**src/rtl/sliding_window_frame_ctrl.sv**
```systemverilog
`default_nettype none
// ============================================================================
// Module   : sliding_window_frame_ctrl
// Purpose  : Frame sequencer for the CNN line buffer; emits stride-aligned
//            window tokens. Optional SLIDING_WINDOW_CTRL_PERF_EN adds a stall counter.
// Revision : 1.0
// ============================================================================
module sliding_window_frame_ctrl #(
    parameter int WIDTH       = 64,
    parameter int HEIGHT      = 64,
    parameter int PIXEL_WIDTH = 8,
    parameter int WINDOW      = 3,
    parameter int STRIDE_W    = 3
) (
    input  logic                       clk,
    input  logic                       rst,
    input  logic                       start,
    input  logic [STRIDE_W-1:0]        cfg_stride,
    output logic                       busy,
    output logic                       done,
    input  logic                       src_valid,
    input  logic [PIXEL_WIDTH-1:0]     src_pixel,
    output logic                       src_ready,
    output logic                       buf_clear,
    output logic                       buf_push,
    output logic [PIXEL_WIDTH-1:0]     buf_pixel,
    output logic                       out_valid,
    input  logic                       out_ready,
    output logic [$clog2(HEIGHT)-1:0]  out_row,
    output logic [$clog2(WIDTH)-1:0]   out_col,
    output logic                       out_last
`ifdef SLIDING_WINDOW_CTRL_PERF_EN
    ,
    output logic [31:0]                perf_stall_cycles
`endif
);

    localparam int RW = $clog2(HEIGHT);
    localparam int CW = $clog2(WIDTH);
    localparam logic [31:0] c_WIN_M1 = 32'(WINDOW - 1);

    typedef enum logic [1:0] {S_IDLE, S_RUN, S_DRAIN, S_DONE} state_t;

    state_t                r_state;
    state_t                w_state_nxt;
    logic [RW-1:0]         r_row;
    logic [CW-1:0]         r_col;
    logic [STRIDE_W-1:0]   r_stride;
    logic [STRIDE_W-1:0]   r_row_ph;
    logic [STRIDE_W-1:0]   r_col_ph;
    logic                  r_out_valid;
    logic [RW-1:0]         r_out_row;
    logic [CW-1:0]         r_out_col;
    logic                  r_out_last;

    logic                  w_start_acc;
    logic                  w_push;
    logic                  w_row_ok;
    logic                  w_col_ok;
    logic                  w_qual;
    logic                  w_tok_last;
    logic                  w_col_wrap;
    logic                  w_last_pix;
    logic [RW-1:0]         w_row_nxt;
    logic [CW-1:0]         w_col_nxt;
    logic [STRIDE_W-1:0]   w_row_ph_nxt;
    logic [STRIDE_W-1:0]   w_col_ph_nxt;

    assign w_start_acc = (r_state == S_IDLE) && start;
    assign src_ready   = (r_state == S_RUN) && (!r_out_valid || out_ready);
    assign w_push      = src_valid && src_ready;
    assign buf_push    = w_push;
    assign buf_pixel   = src_pixel;
    assign buf_clear   = w_start_acc;
    assign busy        = (r_state == S_RUN) || (r_state == S_DRAIN);
    assign done        = (r_state == S_DONE);
    assign out_valid   = r_out_valid;
    assign out_row     = r_out_row;
    assign out_col     = r_out_col;
    assign out_last    = r_out_last;

    assign w_row_ok   = 32'(r_row) >= c_WIN_M1;
    assign w_col_ok   = 32'(r_col) >= c_WIN_M1;
    assign w_qual     = w_push && w_row_ok && w_col_ok && (r_row_ph == '0) && (r_col_ph == '0);
    // Last token when neither axis has room for another stride step.
    assign w_tok_last = (32'(r_col) + 32'(r_stride) >= 32'(WIDTH)) &&
                        (32'(r_row) + 32'(r_stride) >= 32'(HEIGHT));
    assign w_col_wrap = (r_col == CW'(WIDTH - 1));
    assign w_last_pix = w_col_wrap && (r_row == RW'(HEIGHT - 1));
    assign w_col_nxt  = w_col_wrap ? '0 : r_col + 1'b1;
    assign w_row_nxt  = (r_row == RW'(HEIGHT - 1)) ? '0 : r_row + 1'b1;

    // Phase counters restart at the window origin and then cycle modulo stride.
    always_comb begin
        w_col_ph_nxt = r_col_ph;
        if (32'(w_col_nxt) == c_WIN_M1)
            w_col_ph_nxt = '0;
        else if (w_col_ok)
            w_col_ph_nxt = (r_col_ph == r_stride - 1'b1) ? '0 : r_col_ph + 1'b1;
        w_row_ph_nxt = r_row_ph;
        if (32'(w_row_nxt) == c_WIN_M1)
            w_row_ph_nxt = '0;
        else if (w_row_ok)
            w_row_ph_nxt = (r_row_ph == r_stride - 1'b1) ? '0 : r_row_ph + 1'b1;
    end

    always_comb begin
        w_state_nxt = r_state;
        case (r_state)
            S_IDLE:  if (start) w_state_nxt = S_RUN;
            S_RUN:   if (w_push && w_last_pix) w_state_nxt = S_DRAIN;
            S_DRAIN: if (!r_out_valid || out_ready) w_state_nxt = S_DONE;
            S_DONE:  w_state_nxt = S_IDLE;
            default: w_state_nxt = S_IDLE;
        endcase
    end

    always_ff @(posedge clk or posedge rst) begin
        if (rst) begin
            r_state     <= S_IDLE;
            r_row       <= '0;
            r_col       <= '0;
            r_stride    <= STRIDE_W'(1);
            r_row_ph    <= '0;
            r_col_ph    <= '0;
            r_out_valid <= 1'b0;
            r_out_row   <= '0;
            r_out_col   <= '0;
            r_out_last  <= 1'b0;
        end else begin
            r_state <= w_state_nxt;
            if (w_start_acc) begin
                r_row    <= '0;
                r_col    <= '0;
                r_row_ph <= '0;
                r_col_ph <= '0;
                r_stride <= (cfg_stride == '0) ? STRIDE_W'(1) : cfg_stride;
            end else if (w_push) begin
                r_col    <= w_col_nxt;
                r_col_ph <= w_col_ph_nxt;
                if (w_col_wrap) begin
                    r_row    <= w_row_nxt;
                    r_row_ph <= w_row_ph_nxt;
                end
            end
            if (w_qual) begin
                r_out_valid <= 1'b1;
                r_out_row   <= RW'(32'(r_row) - c_WIN_M1);
                r_out_col   <= CW'(32'(r_col) - c_WIN_M1);
                r_out_last  <= w_tok_last;
            end else if (out_ready) begin
                r_out_valid <= 1'b0;
                r_out_last  <= 1'b0;
            end
        end
    end

`ifdef SLIDING_WINDOW_CTRL_PERF_EN
    logic [31:0] r_perf;
    always_ff @(posedge clk or posedge rst) begin
        if (rst)
            r_perf <= '0;
        else if (w_start_acc)
            r_perf <= '0;
        else if ((r_state == S_RUN) && src_valid && !src_ready && (r_perf != 32'hFFFF_FFFF))
            r_perf <= r_perf + 32'd1;
    end
    assign perf_stall_cycles = r_perf;
`endif

endmodule
`default_nettype wire

```
**config.mk**
```make
export PLATFORM = ihp-sg13g2
export DESIGN_NAME = sliding_window_frame_ctrl
export DESIGN_NICKNAME = d
export VERILOG_FILES = /design/src/rtl/sliding_window_frame_ctrl.sv
export SDC_FILE = /design/constraint.sdc
export NUM_CORES = 1
export LEC_CHECK = 0
export BUFFER_PORTS_ARGS = -buffer_cell sg13g2_buf_2
export CAP_MARGIN = 20
export CORE_UTILIZATION = 50
export DETAILED_ROUTE_END_ITERATION = 10
export PLACE_DENSITY = 0.85
export SYNTH_ARGS = -nofsm -noshare
export SYNTH_HDL_FRONTEND = slang
export SYNTH_SLANG_ARGS = --single-unit
```
**constraint.sdc**
```tcl
create_clock -name clk -period 1.1 [get_ports clk]
set_input_delay 0 -clock clk [delete_from_list [all_inputs] [get_ports clk]]
set_output_delay 0 -clock clk [all_outputs]
set_load 0.02 [all_outputs]
```
==> reports/qor.yml, run 1 <==
outcome: "finished with violations"
violations: "setup timing"
cts_buffers: 9
drv_fanout: 0
yosys.cell_types.count: 33
min-delay-start: "src_pixel[3]"
place_congestion: 0.4718
start_kind: "flop"
final_common_cell: "buf_1"
hold_class: "in -> out"
drc_errors: 0
die_height_microns: 121.9
yosysTopAreaCellShare: 0.4803
layout_common_cells: "buf_1, buf_2, dfrbpq_1, o21ai_1, nor2_1"
p_leak_nw: 182.2
finClkSkew_ns: 0.006231
finalSetupViolCount: 19
grt-ovfl-total: 0
critPathCaptureType: "flop"
max_freq_mhz: 827.6
drt_first_pass_iters: 4
tightest_slew_ns: 0.2198
wirelength_microns: 7547
grt_antenna_before_repair: 0
yosys_register_bits: 37
syn_area_per_cell_sq_um: 16.06
clk_latency_ns: 0.23
startpoint: "r_col[2]"
worstPathMaxFanout: 4
dp.cells: 301
cts.htree.levels: 3
top_layer: "Metal4"
route.metal4.wl_microns: 320
vdd_drop_max_v: 0.007734
final_nets: 348
hold_viol: 0
cts_buffer_depth: 2
hold_slack_ns: 0.00001750
dpl.hpwl_microns: 5544
crit_type: "reg -> reg"
yosysWarnings: 1
tns_ns: -1.066
required_ns: 1.20
cp.arrival_ns: 1.31
cts_root_buf: "buf_4"
synth_area_sq_mm: 0.003774
power.total_mw: 4.235
cts_tree: "built"
rows: 22
yosysSeqAreaShare: 0.4803
ios: 43
vias_per_cell: 5.730
min_period_over_period: 1.098
p_per_area_mw_per_mm2: 886.1
syn_nets: 251
rsz0062_at_grt: "true"
drive_gt1_frac: 0.2374
fill_cells: 344
initial_core_util: 0.5253
wl_per_cell_microns: 22.39
slew_viol_final: 0
yosys-top-cells-area: "dfrbpq_1, o21ai_1, nand2_1, xnor2_1, nor2_1"
netlist_instances: 235
synthToLayoutAreaGrowth_pct: 26.63
initialDrtViolationCount: 91
cts_sinks: 37
num_antenna_cells: 0
dr_wl_metal3_microns: 3052
core-area_sq_mm: 0.007185
fin_crit_ns: 1.208
port_buffers: 26
nWellTaps: 0
finalNonFillerCells: 337
worstReg2RegStart: "r_col[2]"
worst_slack_ns: -0.1083
synth_top_area_cell: "dfrbpq_1"
grt_max_degree: 9
grt_usage: 0.07296
slew_headroom: 0.9123
vias: 1931
grt_pass1_wl_microns: 11790
ant_nets: 0
clk_pin_slew_ns: 0.04
place_ws_ns: -0.1614
grt_pass1_vias: 1877
cap_viol_max_count: 0
fp.dieArea_sq_mm: 0.01485
routedLengthmetal2_microns: 4175
dieWidth_microns: 121.9
stage by stage:
step           instance area, sq um  utilization
2_1_floorplan                  3805            -
3_3_place_gp                   4291       0.5972
3_5_place_dp                   4291       0.5972
4_1_cts                        4667       0.6495
5_1_grt                        4779       0.6652
6_report                       4779       0.6652
final timing paths:
kind | endpoint | slack [ns] | depth (start not counted)
min in group asynchronous | r_stride[1] | 0.11 | 2
max in group asynchronous | r_state[1] | 0.63 | 4
max | r_row_ph[1] | -0.11 | 7
max reg2reg | r_row_ph[1] | -0.11 | 7
min reg2reg | out_col[2] | 0.28 | 2
min | buf_pixel[3] | 0.00002 | 0
what timing repair did:
action	4_1_cts	5_1_grt
hold buffers	4	0
hold endpoints to repair	4	0
pin swaps	14	15
setup buffers	11	8
resized for setup	11	21
setup endpoints to repair	28	35
state kept, by name, summed over array words and instances, names as in the netlist, 2 cells and up:
| signal | count |
|---|---|
| out_col | 6 |
| out_row | 6 |
| r_col | 6 |
| r_col_ph | 3 |
| r_row | 6 |
| r_row_ph | 3 |
| r_state | 2 |
| r_stride | 3 |
critical path: stages (launching register included):
cell	delay, ns
dfrbpq_2	0.21
and4_2	0.20
nand4_1	0.11
buf_2	0.12
nor2_2	0.10
a21oi_2	0.10
nand2b_2	0.14
o21ai_1	0.10
logic make-up after synthesis:
kind of cell,after synthesis,share of synthesized area
xor+xnor,19,0.07308
mux,6,0.02885
simple gates,105,0.2495
buf+inv,27,0.06394
compound gates,41,0.1043
flops,37,0.4803
routing by layer:
metal / vias up / GRT usage
Metal1: 1018 / -
Metal2: 852 / 0.1974
Metal3: 61 / 0.1049
Metal4: 0 / 0.0006431
Metal5: - / 0
layout make-up:
type	count	area, sq um	area share
Clock buffer	13	159.7	0.03341
Multi-Input combinational cell	171	1802	0.3770
Clock inverter	3	16.33	0.003417
Timing Repair Buffer	105	925.3	0.1936
Inverter	8	54.43	0.01139
Sequential cell	37	1822	0.3812
power breakdown:
group / total, mW / internal (mW) / switching [mW]
combinational: 1.29 / 0.627 / 0.666
clock: 0.679 / 0.349 / 0.331
sequential: 2.26 / 2.13 / 0.128
total: 4.23 / 3.11 / 1.13
synthesized netlist by cell type:
| cell | count |
|---|---|
| o21ai_1 | 27 |
| a221oi_1 | 1 |
| dfrbpq_1 | 37 |
| nand2_1 | 24 |
| buf_1 | 11 |
| buf_2 | 5 |
| inv_1 | 7 |
| a21o_1 | 1 |
| a21oi_1 | 7 |
| nor2b_2 | 1 |
| nor2_1 | 21 |
| a22oi_1 | 4 |
| mux2_1 | 6 |
| nand2_2 | 1 |
| inv_2 | 1 |
| or3_1 | 1 |
| and4_2 | 1 |
| a21oi_2 | 1 |
| nor3_2 | 1 |
| xnor2_1 | 11 |
| or2_1 | 2 |
| buf_8 | 3 |
| nor2b_1 | 7 |
| nand3b_1 | 7 |
| and2_1 | 5 |
| nor4_1 | 4 |
| nor2_2 | 1 |
| xor2_1 | 8 |
| nor3_1 | 3 |
| nand2b_1 | 11 |
| and3_1 | 1 |
| nand4_1 | 5 |
| nand3_1 | 9 |
No activity file was read; power rests on OpenSTA's default activity.
==> run 2: changes to the inputs <==
--- a/config.mk
+++ b/config.mk
@@ -7,9 +7,12 @@
 export LEC_CHECK = 0
 export BUFFER_PORTS_ARGS = -buffer_cell sg13g2_buf_2
 export CAP_MARGIN = 20
-export CORE_UTILIZATION = 50
+export CELL_PAD_IN_SITES_DETAIL_PLACEMENT = 1
+export CELL_PAD_IN_SITES_GLOBAL_PLACEMENT = 2
+export CORE_ASPECT_RATIO = 2
+export CORE_UTILIZATION = 33
 export DETAILED_ROUTE_END_ITERATION = 10
-export PLACE_DENSITY = 0.85
+export PLACE_DENSITY = 0.86
 export SYNTH_ARGS = -nofsm -noshare
 export SYNTH_HDL_FRONTEND = slang
 export SYNTH_SLANG_ARGS = --single-unit
==> run 2 against run 1 <==
Compared with the run above: the flow still finishes with violations (setup timing); design area grew 0.11%; hold slack is essentially flat; largest power group unchanged; die area grew 39%; via count shrank 0.21%; clock power grew 49%; power grew 7.9%; fmax shrank 3.7%; clock skew shrank 0.0032 ns; first-iteration DRC count grew 32%; non-clock buffer count shrank 8; combinational power is essentially flat.
==> reports/qor.yml, run 2 (synthesized netlist as in run 1, its figures left out) <==
required_ns: 1.15
tns_ns: -2.444
layout_common_cells: "buf_1, buf_2, dfrbpq_1, o21ai_1, nor2_1"
max_freq_mhz: 796.7
finClkSkew_ns: 0.003008
grt_pass1_wl_microns: 12720
critPathCaptureType: "flop"
fin_crit_ns: 1.255
worstReg2RegStart: "r_col[3]"
cts_buffers: 9
final_nets: 340
slew_viol_final: 0
min_period_over_period: 1.141
final_common_cell: "buf_1"
die_height_microns: 186.2
hold_class: "in -> out"
dp.cells: 301
startpoint: "r_col[3]"
dieWidth_microns: 110.6
finalNonFillerCells: 328
num_antenna_cells: 0
p_sw_frac: 0.2635
cts_buffer_depth: 2
rows: 39
drt_first_pass_iters: 4
min-delay-start: "src_pixel[5]"
drc_errors: 0
dr_wl_metal3_microns: 2613
fin_area_sq_mm: 0.004785
grt-ovfl-total: 0
nWellTaps: 0
vias: 1927
core-area_sq_mm: 0.01111
p_per_area_mw_per_mm2: 954.5
start_kind: "flop"
cts.htree.levels: 3
ios: 43
wirelength_microns: 8203
crit_type: "reg -> reg"
crit_path_end: "r_row[5]"
grt_pass1_vias: 1960
rsz0062_at_grt: "true"
hold_slack_ns: 0.00001644
hold_viol: 0
drv_fanout: 0
routedLengthmetal2_microns: 5473
cts_sinks: 37
power.total_mw: 4.567
clk_pin_slew_ns: 0.03
drive_gt1_frac: 0.2348
worst_slack_ns: -0.1552
violations: "setup timing"
place_ws_ns: -0.1143
vias_per_cell: 5.875
worstPathMaxFanout: 3
p_int_mw: 3.363
synthToLayoutAreaGrowth_pct: 26.78
r2r_slack_ns: -0.16
grt_usage: 0.05814
cts_tree: "built"
worstHoldPathCells: 0
grt_antenna_before_repair: 0
vdd_drop_max_v: 0.004524
tightest_slew_ns: 0.2319
p_leak_nw: 384.2
fp.dieArea_sq_mm: 0.02060
initialDrtViolationCount: 120
comb_power_share: 0.284
place_area_sq_mm: 0.004335
slew_headroom: 0.9075
port_buffers: 26
cp.arrival_ns: 1.31
r2r_end: "r_row[5]"
route.metal4.wl_microns: 115
initial_core_util: 0.3397
clk_latency_ns: 0.17
dpl.hpwl_microns: 6349
finish.utilization: 0.4307
outcome: "finished with violations"
wl_per_cell_microns: 25.01
p_switching_mw: 1.203
worst-r2r-cell-count: 9
clockPowerShare: 0.222
cap_viol_max_count: 0
cts_root_buf: "buf_8"
seqPwrFrac: 0.494
finalSetupViolCount: 28
grt_max_degree: 9
place_congestion: 0.4766
ant_nets: 0
-- run 2: how the worst min path moves through the flow --
stage / endpoint
floorplan: buf_pixel[0]
global placement: buf_pixel[1]
detailed placement: buf_pixel[1]
CTS: buf_pixel[1]
global route: buf_pixel[4]
finish: buf_pixel[5]
-- run 2: area by class of cell --
type / count / area [sq um]
Clock buffer: 12 / 234.1
Clock inverter: 3 / 16.33
Fill cell: 818 / 6325
Inverter: 8 / 54.43
Multi-Input combinational cell: 171 / 1804
Sequential cell: 37 / 1816
Timing Repair Buffer: 97 / 860.0
-- run 2: power by group through the flow --
| stage | logic, mW | registers [mW] | clock network (mW) |
|---|---|---|---|
| final | 1.30 | 2.26 | 1.01 |
| after detailed placement | 1.22 | 2.27 | 0 |
| after global routing | 1.43 | 2.27 | 1.09 |
| after CTS | 1.26 | 2.25 | 1.03 |
| after floorplan | 0.878 | 2.28 | 0 |
| after global placement | 1.20 | 2.26 | 0 |
-- run 2: what timing repair did --
item | in CTS | in global routing
setup buffers | 9 | 6
endpoints found under the hold margin | 0 | 0
setup endpoints to repair | 32 | 37
pin swaps | 12 | 9
hold buffers | 0 | 0
gates resized for setup | 11 | 16
-- run 2: critical path: stages (launching register included) --
cell,delay [ns]
dfrbpq_1,0.19
and4_2,0.21
nand4_1,0.12
buf_1,0.11
nor3_2,0.09
buf_2,0.12
buf_1,0.08
nand2_2,0.05
xor2_1,0.10
nor2_1,0.05
-- run 2: metal layers --
| layer | up-vias | share of wire | track usage |
|---|---|---|---|
| Metal1 | 1012 | - | - |
| Metal4 | 0 | 0.014 | 0.003539 |
| Metal3 | 17 | 0.32 | 0.06433 |
| Metal2 | 898 | 0.67 | 0.1817 |
| Metal5 | - | 0 | 0 |
==> run 3: changes to the inputs <==
--- a/config.mk
+++ b/config.mk
@@ -10,6 +10,7 @@
 export CELL_PAD_IN_SITES_DETAIL_PLACEMENT = 1
 export CELL_PAD_IN_SITES_GLOBAL_PLACEMENT = 2
 export CORE_ASPECT_RATIO = 2
+export CORE_MARGIN = 20
 export CORE_UTILIZATION = 33
 export DETAILED_ROUTE_END_ITERATION = 10
 export PLACE_DENSITY = 0.86
==> run 3 against run 2 <==
Compared with the run above: the run still ends with setup timing unresolved; first-iteration DRC count is 6.7% higher; critical path depth shrank 2; setup slack improved by 0.076 ns; wire length grew 4.2%; via count up 0.67%; critical endpoint is now r_row[3].
==> reports/qor.yml, run 3 (synthesized netlist as in run 1, its figures left out) <==
max_stage_delay_ns: 0.21
drc_errors: 0
nWellTaps: 0
num_antenna_cells: 0
core-area_sq_mm: 0.01111
power.total_mw: 4.724
synthToLayoutAreaGrowth_pct: 32.45
rsz0062_at_grt: "true"
initial_core_util: 0.3397
grt_max_degree: 9
cts_root_buf: "buf_8"
die_height_microns: 191.2
drive_gt1_frac: 0.2840
cts_buffers: 9
final_common_cell: "buf_1"
cts.htree.levels: 3
clk_latency_ns: 0.17
final_nets: 349
hold_class: "in -> out"
slowest_stage: "and4_2"
worstPathMaxFanout: 5
grt_pass1_wl_microns: 13360
grt_antenna_before_repair: 0
place_congestion: 0.5062
outcome: "finished with violations"
tightest_slew_ns: 0.2223
wirelength_microns: 8545
start_kind: "flop"
fin_crit_ns: 1.179
wl_per_cell_microns: 25.28
rows: 39
layout_common_cells: "buf_1, buf_2, dfrbpq_1, o21ai_1, buf_8"
critPathCaptureType: "flop"
min_period_over_period: 1.072
ios: 43
slew_headroom: 0.9113
ant_nets: 0
required_ns: 1.16
violations: "setup timing"
drt_first_pass_iters: 4
max_freq_mhz: 847.9
clk_pin_slew_ns: 0.03
crit_type: "reg -> reg"
cts_buffer_depth: 2
p_leak_nw: 374.4
tns_ns: -0.5148
slew_viol_final: 0
cap_viol_max_count: 0
hold_viol: 0
finClkSkew_ns: 0.005379
dieWidth_microns: 115.6
vias: 1940
finalSetupViolCount: 15
port_buffers: 26
initialDrtViolationCount: 128
cp.arrival_ns: 1.24
cts_tree: "built"
place_area_sq_mm: 0.004391
grt_pass1_vias: 1964
drv_fanout: 0
worst_slack_ns: -0.07943
cp_cell_sequence: "and4_2, nand4_1, buf_2, nor2_2, nand4_1, xnor2_1, and2_1"
grt-ovfl-total: 0
dpl.hpwl_microns: 6676
p_per_area_mw_per_mm2: 945.0
fp.dieArea_sq_mm: 0.02211
cts_sinks: 37
fill_cells: 813
vias_per_cell: 5.740
vdd_drop_max_v: 0.005526
grt_usage: 0.05659
finish.utilization: 0.4499
fin_area_sq_mm: 0.004999
worst_path_most_repeated_cell: "nand4_1"
cts_hold_buf: 0
run 3: cell count changes in the layout (fill, tap and decap cells not counted), moves of 3 or more:
cell,change
buf_2,+4
dfrbpq_1,-4
buf_8,+7
nor2_2,+3
dfrbpq_2,+4
nor2_1,-3
run 3: path summary, 6_finish.rpt:
check	endpoint	slack, ns	from	cells after the start
max	r_row[3]	-0.08	r_col[3]	7
min	buf_pixel[5]	0.00002	src_pixel[5]	0
max reg2reg	r_row[3]	-0.08	r_col[3]	7
min reg2reg	out_col[5]	0.28	out_col[5]	2
max in group asynchronous	r_col_ph[0]	0.63	rst	3
min in group asynchronous	r_row_ph[2]	0.21	rst	2
run 3: stage by stage:
| step | hold slack, ns | std cells | setup slack, ns |
|---|---|---|---|
| after floorplan | 0.09140 | 235 | -0.09113 |
| after global placement | 0.00007988 | 311 | -0.04851 |
| after detailed placement | 0.00007988 | 311 | -0.08740 |
| after CTS | 0.00007988 | 332 | -0.08164 |
| after global routing | 0.0001275 | 338 | -0.1759 |
| final | 0.00001644 | 338 | -0.07943 |
run 3: layout make-up:
class / instances / area [sq um] / share of cell area
inverter: 8 / 54.43 / 0.01089
clock inverter: 3 / 16.33 / 0.003267
sequential: 37 / 1823 / 0.3648
multi-input combinational: 171 / 1809 / 0.3619
timing repair buffer: 106 / 1054 / 0.2109
clock buffer: 13 / 241.3 / 0.04828
run 3: power breakdown:
group	internal (mW)	switching, mW
clock network	0.649	0.378
logic	0.702	0.728
registers	2.14	0.126
total	3.49	1.23
run 3: worst max-delay path: cells and delay by family (launching register included):
family / cells / cell delay (ns)
xor gates and xnor gates: 1 / 0.10
DFF: 1 / 0.18
and+or+nand+nor: 5 / 0.68
buffers and inverters: 1 / 0.11
run 3: per-layer routing:
metal	global-route usage	up-vias	wire length, microns
Metal5	0	-	0
Metal4	0.0002193	0	515
Metal3	0.05717	55	2648
Metal2	0.1888	862	5380
Metal1	-	1023	-
run 3: what timing repair did:
action,in CTS,in global routing
setup endpoints to repair,31,38
setup buffers,6,8
hold endpoints to repair,0,0
pin swaps,15,13
gates resized for setup,20,33
